**config.mk**
```make
export PLATFORM = asap7
export DESIGN_NAME = acc_out_port_flat
export DESIGN_NICKNAME = d
export VERILOG_FILES = /design/src/rtl/acc_out_port_if.sv /design/src/rtl/acc_out_port.sv /design/src/flat_wrapper.sv
export SDC_FILE = /design/constraint.sdc
export NUM_CORES = 1
export LEC_CHECK = 0
export BUFFER_PORTS_ARGS = -buffer_cell BUFx2_ASAP7_75t_R
export CAP_MARGIN = 20
export CORE_ASPECT_RATIO = 0.7
export CORE_MARGIN = 2
export CORE_UTILIZATION = 45
export CORNER = WC
export CTS_CLUSTER_SIZE = 30
export DETAILED_ROUTE_END_ITERATION = 6
export PLACE_DENSITY = 0.69
export SYNTH_ARGS = -nofsm -noshare
export SYNTH_HDL_FRONTEND = slang
export SYNTH_SLANG_ARGS = --single-unit
```
**constraint.sdc**
```tcl
# times in ps, capacitances in fF
create_clock -name CLK -period 400 [get_ports CLK]
set_clock_uncertainty 20 [all_clocks]
set_input_delay 40 -clock CLK [delete_from_list [all_inputs] [get_ports CLK]]
set_output_delay 40 -clock CLK [all_outputs]
set_load 2 [all_outputs]
```
**src/rtl/acc_out_port_if.sv**
```systemverilog
// Bus between the accumulator controller and the output port buffer.
// Valid/ready: the head entry moves on a rising edge where port_valid and
// port_ack are both high. port_ack while port_valid is low does nothing.
// OutEn is a one-cycle push strobe. It is accepted when full is low, or when
// a pop happens on the same edge.
interface acc_out_port_if #(
    parameter int DEPTH = 2
);
    localparam int CW = $clog2(DEPTH) + 1;

    logic [7:0]    acc_in;
    logic          cin;
    logic          zin;
    logic          OutEn;
    logic          port_ack;
    logic          ovf_clr;
    logic [7:0]    port_data;
    logic          port_cout;
    logic          port_zout;
    logic          port_valid;
    logic          full;
    logic          ovf;
    logic [CW-1:0] count;

    // Controller / sink side: drives the push, ack and clear inputs.
    modport master (
        output acc_in, cin, zin, OutEn, port_ack, ovf_clr,
        input  port_data, port_cout, port_zout, port_valid, full, ovf, count
    );

    // Buffer side.
    modport slave (
        input  acc_in, cin, zin, OutEn, port_ack, ovf_clr,
        output port_data, port_cout, port_zout, port_valid, full, ovf, count
    );
endinterface

```
**src/rtl/acc_out_port.sv**
```systemverilog
// Output port buffer: a DEPTH-entry circular FIFO of {carry, zero, data}
// words. The head entry is presented on registered outputs.
// DEPTH must be a power of two from 2 to 16. The pointers rely on natural
// binary wrap, so other values are not supported.
module acc_out_port #(
    parameter int DEPTH = 2
) (
    input  logic           CLK,
    input  logic           CLB,
    acc_out_port_if.slave  bus
);
    localparam int AW = $clog2(DEPTH);
    localparam int CW = AW + 1;

    logic [9:0]    mem [DEPTH];
    logic [AW-1:0] wr_ptr_q, wr_ptr_d;
    logic [AW-1:0] rd_ptr_q, rd_ptr_d;
    logic [CW-1:0] count_q, count_d;
    logic [9:0]    head_q, head_d;
    logic          ovf_q, ovf_d;

    logic          valid;
    logic          is_full;
    logic          pop;
    logic          push;
    logic          drop;
    logic [9:0]    wdata;

    assign valid   = (count_q != '0);
    assign is_full = (count_q == CW'(DEPTH));
    assign pop     = valid && bus.port_ack;
    assign push    = bus.OutEn && (!is_full || pop);
    assign drop    = bus.OutEn && is_full && !pop;
    assign wdata   = {bus.cin, bus.zin, bus.acc_in};

    // Next pointers, occupancy and sticky overflow (a dropped push beats a clear).
    always_comb begin
        wr_ptr_d = wr_ptr_q;
        rd_ptr_d = rd_ptr_q;
        count_d  = count_q;
        ovf_d    = ovf_q;
        if (push) begin
            wr_ptr_d = wr_ptr_q + AW'(1);
        end
        if (pop) begin
            rd_ptr_d = rd_ptr_q + AW'(1);
        end
        case ({push, pop})
            2'b10:   count_d = count_q + CW'(1);
            2'b01:   count_d = count_q - CW'(1);
            default: count_d = count_q;
        endcase
        if (drop) begin
            ovf_d = 1'b1;
        end else if (bus.ovf_clr) begin
            ovf_d = 1'b0;
        end
    end

    // Next head register. It keeps the last popped word while the FIFO is empty.
    // It takes the word being written when the new head slot is filled on this
    // same edge. That happens on a push into an empty FIFO, or on a push plus
    // pop at count 1.
    always_comb begin
        head_d = head_q;
        if (count_d != '0) begin
            if (push && (rd_ptr_d == wr_ptr_q)) begin
                head_d = wdata;
            end else begin
                head_d = mem[rd_ptr_d];
            end
        end
    end

    // Storage array; its contents need no reset because count gates all reads.
    always_ff @(posedge CLK) begin
        if (push) begin
            mem[wr_ptr_q] <= wdata;
        end
    end

    // Control state; reset empties the FIFO and clears the presented head.
    always_ff @(posedge CLK or negedge CLB) begin
        if (!CLB) begin
            wr_ptr_q <= '0;
            rd_ptr_q <= '0;
            count_q  <= '0;
            head_q   <= '0;
            ovf_q    <= 1'b0;
        end else begin
            wr_ptr_q <= wr_ptr_d;
            rd_ptr_q <= rd_ptr_d;
            count_q  <= count_d;
            head_q   <= head_d;
            ovf_q    <= ovf_d;
        end
    end

    assign bus.port_data  = head_q[7:0];
    assign bus.port_zout  = head_q[8];
    assign bus.port_cout  = head_q[9];
    assign bus.port_valid = valid;
    assign bus.full       = is_full;
    assign bus.ovf        = ovf_q;
    assign bus.count      = count_q;
endmodule

```
**src/flat_wrapper.sv**
```systemverilog
// flat-port wrapper written by rule: the top's interface ports become plain ports
module acc_out_port_flat 
#(
    parameter int DEPTH = 2
)
  (CLK, CLB, bus_acc_in, bus_cin, bus_zin, bus_OutEn, bus_port_ack, bus_ovf_clr, bus_port_data, bus_port_cout, bus_port_zout, bus_port_valid, bus_full, bus_ovf, bus_count);
  acc_out_port_if #(.DEPTH(DEPTH)) bus_i ();
  input  logic CLK;
  input  logic CLB;
  input wire logic [$bits(bus_i.acc_in)-1:0] bus_acc_in;
  input wire logic [$bits(bus_i.cin)-1:0] bus_cin;
  input wire logic [$bits(bus_i.zin)-1:0] bus_zin;
  input wire logic [$bits(bus_i.OutEn)-1:0] bus_OutEn;
  input wire logic [$bits(bus_i.port_ack)-1:0] bus_port_ack;
  input wire logic [$bits(bus_i.ovf_clr)-1:0] bus_ovf_clr;
  output wire logic [$bits(bus_i.port_data)-1:0] bus_port_data;
  output wire logic [$bits(bus_i.port_cout)-1:0] bus_port_cout;
  output wire logic [$bits(bus_i.port_zout)-1:0] bus_port_zout;
  output wire logic [$bits(bus_i.port_valid)-1:0] bus_port_valid;
  output wire logic [$bits(bus_i.full)-1:0] bus_full;
  output wire logic [$bits(bus_i.ovf)-1:0] bus_ovf;
  output wire logic [$bits(bus_i.count)-1:0] bus_count;
  assign bus_i.acc_in = bus_acc_in;
  assign bus_i.cin = bus_cin;
  assign bus_i.zin = bus_zin;
  assign bus_i.OutEn = bus_OutEn;
  assign bus_i.port_ack = bus_port_ack;
  assign bus_i.ovf_clr = bus_ovf_clr;
  assign bus_port_data = bus_i.port_data;
  assign bus_port_cout = bus_i.port_cout;
  assign bus_port_zout = bus_i.port_zout;
  assign bus_port_valid = bus_i.port_valid;
  assign bus_full = bus_i.full;
  assign bus_ovf = bus_i.ovf;
  assign bus_count = bus_i.count;
  acc_out_port #(.DEPTH(DEPTH)) u_core (.CLK(CLK), .CLB(CLB), .bus(bus_i));
endmodule
```
* After elaboration in Yosys (flattened, before gate mapping)
Memory sizes are Yosys's and may differ from the RTL's. A register that Yosys moved wholly into a read port is not among the register bits.
Cells that the tools add are included.
** Operators by class
- Div/mod/pow operators :: 0
- Multiply operators :: 0
- Shift-type cells :: 0
- Muxes and demuxes :: 6
- Equal/unequal tests :: 3
- Add/sub/neg operators :: 4
- Reduce and logical (&&, ||, !) cells :: 11
- Bitwise operators :: 0
- Magnitude comparators :: 0
** Operators with widths (count)
- 2-bit nonzero test :: 3
- 1-bit two-way mux :: 5
- 2-bit equality test (second input constant) :: 2
- 1-bit logical AND :: 4
- 2-bit one-hot mux with 2 select lines :: 1
- 1-bit zero test :: 3
- 1-bit adder (second input constant) :: 2
- 2-bit by 1-bit adder with 2-bit output (second input constant) :: 1
- 2-bit by 1-bit equality test with 1-bit output (second input constant) :: 1
- 2-bit by 1-bit subtractor with 2-bit output (second input constant) :: 1
- 1-bit logical OR :: 1
** Word-level totals
- ROM bits :: 0
- Input port bits :: 15
- Word-level logic and storage cells :: 29
- Output and inout bits :: 15
- Bits in latches :: 0
- Flip-flop bits (word level) :: 5
- RAM bits :: 20
- Memories kept :: 1
** Memory list
- u_core.mem :: words 2, width 10, read ports 1, clocked after memory_dff 1, wr ports 1, line acc_out_port.sv:15 : logic [9:0] mem [DEPTH];

* Logic depth before layout (Yosys ltp)
- Depth after elaboration :: 7
- Depth in mapped cells :: 7

* Worst setup path after synthesis
No wires, ideal clock.
- Path kind :: register -> register
- Start point :: register u_core.count_q[0], in the netlist u_core.bus.count[0]
- End point :: register u_core.head_q[1] (read register of u_core.mem)
- Setup slack :: -10.4 ps
- Data required time :: 344.3 ps
- Stages on the path, launching flop included :: 7
- Library setup time :: 35.7 ps
- Arrival :: 354.7 ps
- Path buffers :: 1
- Path through :: DFFASRHQNx1 > AND2x4 > OR3x1 > BUFx6f > AND3x1 > AOI21x1 > OA222x2
** Between the ends
- Cells in the longest elaborated chain, start to end :: 7
- Elaborated cells on any way between the ends :: 13
- Those cells by class :: 2 x add/sub; 3 x eq/ne; 2 x mux; 6 x reduce/logical
** Ends and longest elaborated chain
- start, declared :: line acc_out_port.sv:18 : logic [CW-1:0] count_q, count_d;
- start signal, assigned :: line acc_out_port.sv:93 : count_q <= count_d;
- 2-bit equality test or 2-bit nonzero test (tied branches) :: line acc_out_port.sv:30, acc_out_port.sv:29
- 1-bit zero test or 1-bit logical AND (tied branches) :: line acc_out_port.sv:32, acc_out_port.sv:31
- 1-bit logical OR :: line acc_out_port.sv:32 : assign push = bus.OutEn && (!is_full || pop);
- 1-bit logical AND :: line acc_out_port.sv:32
- 2-bit by 1-bit equality test with 1-bit output or 2-bit equality test (tied branches) :: line acc_out_port.sv:48 : case ({push, pop})
- 2-bit one-hot mux with 2 select lines :: line acc_out_port.sv:48
- 2-bit nonzero test :: line acc_out_port.sv:66 : if (count_d != '0) begin
- end, declared :: line acc_out_port.sv:19 : logic [9:0] head_q, head_d;
Parallel ways exist; a longest one is shown, timed or not.
A chain may end at the register's enable or synchronous reset.

* Worst setup path after layout
- Start point :: register u_core.count_q[0], in the netlist u_core.bus.count[0]
- End point :: register u_core.head_q[3] (read register of u_core.mem)
The elaborated chain is that of the path after synthesis.

==> results_dict.tcl <==
set metrics [dict create \
    outcome "finished clean" \
    synth_top_area_frac 0.239 \
    cts.sinks 35 \
    cts_buffer_depth 2 \
    clkTransAtPathRegs_ps 48 \
    avgSynthCellArea_sq_um 0.142 \
    yosysTopAreaCell "DFFHQNx1" \
    max_freq_mhz 2560 \
    layout.cells.non_filler 301 \
    fp.dieH_microns 10.2 \
    crit_arrival_ps 420 \
    pin_count 30 \
    start_kind "flop" \
    drive_gt1_frac 0.424 \
    crit_type "flop to flop" \
    seq_area_frac_synth 0.471 \
    cts_tree "done" \
    synth_area_leaders "DFFHQNx1, DFFASRHQNx1, AO21x1" \
    dpl_cell_area_sq_um 28.8 \
    drt-m2-wl_microns 195 \
    drv_cap 0 \
    place_hpwl_microns 374 \
    dp.cells 265 \
    place_ws_ps -26.4 \
    end_kind "flop" \
    yosysWarnings 1 \
    fin_crit_sh 0.976 \
    clock_latency_ps 77 \
    critPathMaxFanout 4 \
    nets 271 \
    worstMarginPinSlew_ps 105 \
    routed_wl_microns 499 \
    highest-signal-layer "M5" \
    drtPass1Iterations 2 \
    m4_length_microns 64 \
    final-setup-viol-count 0 \
    overflow 0 \
    gp_congestion 0.578 \
    leakage_uw 0.314 \
    syn_area_sq_um 24.4 \
    rows 22 \
    wl_m3_microns 220 \
    start_util 0.470 \
    grt_setup_unrepaired "yes" \
    hp-class "input pin to flop" \
    vias 1840 \
    drt_iter0_markers 24 \
    chipWidth_microns 12.8 \
    finalCriticalPeriod_ps 390 \
    synthCells 172 \
    grt_pass1_wl_microns 804 \
    ys_types 27 \
    p_per_area_nw_per_um2 15300 \
    drcViolationCount 0 \
    drt-wirelength-per-cell_microns 1.66 \
    required_ps 430 \
    grt_pass1_vias 1642 \
    ys_ff_latch 35 \
    relSlewSlack 0.671 \
    n_antenna_cell 0 \
    maxSlewViolCount 0 \
    syn_to_final_growth_pct 29.7 \
    cts_buffers 5 \
    cts_root_buf "BUFx2" \
    peakVddDrop_mv 5.54 \
    dieArea_sq_um 130 \
    grt_max_degree 16 \
    fp.coreArea_sq_um 52.0 \
    grtUsageTotal 0.0488 \
    hold_viol 0 \
    numPortBuffers 29 \
    cts_max_level 2 \
    finalInstanceArea_sq_um 31.7 \
    setup_ws_ps 9.63 \
    drtAntennaViolNets 0 \
    via_per_inst 6.11 \
]
[layer usage]
layer | vias up | GRT usage
M4 | 21 | 0.0255
M3 | 114 | 0.0878
M1 | 737 | -
M2 | 968 | 0.111
M7 | - | 0
M6 | 0 | 0
M5 | 0 | 0.0146
[final cells by class]
class / count / area (sq um)
timing repair buffer: 74 / 5.72
tie: 15 / 0.656
multi-input combinational: 102 / 10.8
tap: 44 / 1.28
clock buffer: 8 / 0.671
sequential: 35 / 11.5
fill: 272 / 20.3
inverter: 23 / 1.06
[cells by family (layout without fill, tap and decap cells)]
logic type      count (synthesis)  count (layout)  share of synthesized area
xor+xnor                        3               3                     0.0203
flops                          35              35                      0.471
buf+inv                        35             105                     0.0901
compound gates                 51              52                      0.242
other cells                     1              15                    0.00179
simple gates                   47              47                      0.174
[worst max-delay path, stage by stage (launching register included)]
cell and delay [ps]:
DFFASRHQNx1 105, AND2x4 44, OR3x1 55, BUFx2 43, AND3x1 31, AOI21x1 18
OA222x2 49
[power by group]
part	switching, uW	internal [uW]	leakage [uW]	total (uW)
clock	25.5	18.9	0.00943	44.4
combinational	123	142	0.207	265
sequential	24.5	153	0.0982	177
total	173	313	0.314	486
[metrics by stage]
stage                     utilization  hold WS (ps)  setup TNS, ps  power, uW
final                           0.610          7.56              0        486
after CTS                       0.604        0.0667              0        486
after floorplan                     -         -8.25          -60.0        381
after global routing            0.610          3.25          -19.7        505
after detailed placement        0.555          39.9           -258        434
after global placement          0.555          40.2           -181        431
[path summary, 6_finish.rpt]
check                                    start          endpoint  slack (ps)  cells after the start
min reg2reg                     u_core.bus.ovf    u_core.bus.ovf          80                      2
min                                    bus_zin  u_core.head_q[8]           8                      3
max reg2reg                u_core.bus.count[0]  u_core.head_q[3]          10                      6
min in group asynchronous                  CLB  u_core.head_q[6]          11                      4
max in group asynchronous                  CLB   u_core.rd_ptr_q         309                      4
max                        u_core.bus.count[0]  u_core.head_q[3]          10                      6
[flip-flops by register name (all words and copies together), names as in the netlist]
register,flops
u_core.wr_ptr_q,1
u_core.mem,20
u_core.head_q,10
u_core.rd_ptr_q,1
u_core.bus.ovf,1
u_core.bus.count,2
[what timing repair did]
action / in CTS / in global routing
pin swaps: 1 / 9
endpoints found under the hold margin: 46 / 6
setup endpoints to repair: 10 / 12
gates resized for setup: 2 / 2
hold buffers: 22 / 4
cloned: 1 / 0
setup buffers: 1 / 1
[Yosys cell counts]
cell type / count
AND2x4: 1
AND3x1: 13
AO31x2: 1
BUFx6f: 2
NOR2x1: 19
AOI21x1: 9
BUFx5: 2
NOR3x1: 1
OA211x2: 1
DFFASRHQNx1: 15
AO21x1: 23
INVx2: 3
OR4x1: 1
OA21x2: 4
XNOR2x2: 2
XNOR2x1: 1
AO32x1: 1
BUFx3: 3
OR3x1: 3
DFFHQNx1: 20
OA222x2: 10
AND2x2: 3
INVx1: 20
BUFx2: 5
NAND2x1: 6
TIEHIx1: 1
OAI21x1: 2
[layout by cell type (no fill, tap or decap)]
master	instances
AND2x2	3
AND2x4	1
AND3x1	13
AO21x1	22
AO21x2	2
AO31x2	1
AO32x1	1
AOI21x1	9
BUFx2	70
BUFx3	7
BUFx4f	2
BUFx6f	3
DFFASRHQNx1	15
DFFHQNx1	20
INVx1	20
INVx2	2
INVx3	1
NAND2x1	6
NOR2x1	19
NOR3x1	1
OA211x2	1
OA21x2	4
OA222x2	10
OAI21x1	2
OR3x1	3
OR4x1	1
TIEHIx1	15
XNOR2x1	1
XNOR2x2	2
(Power assumes the default switching activity.)
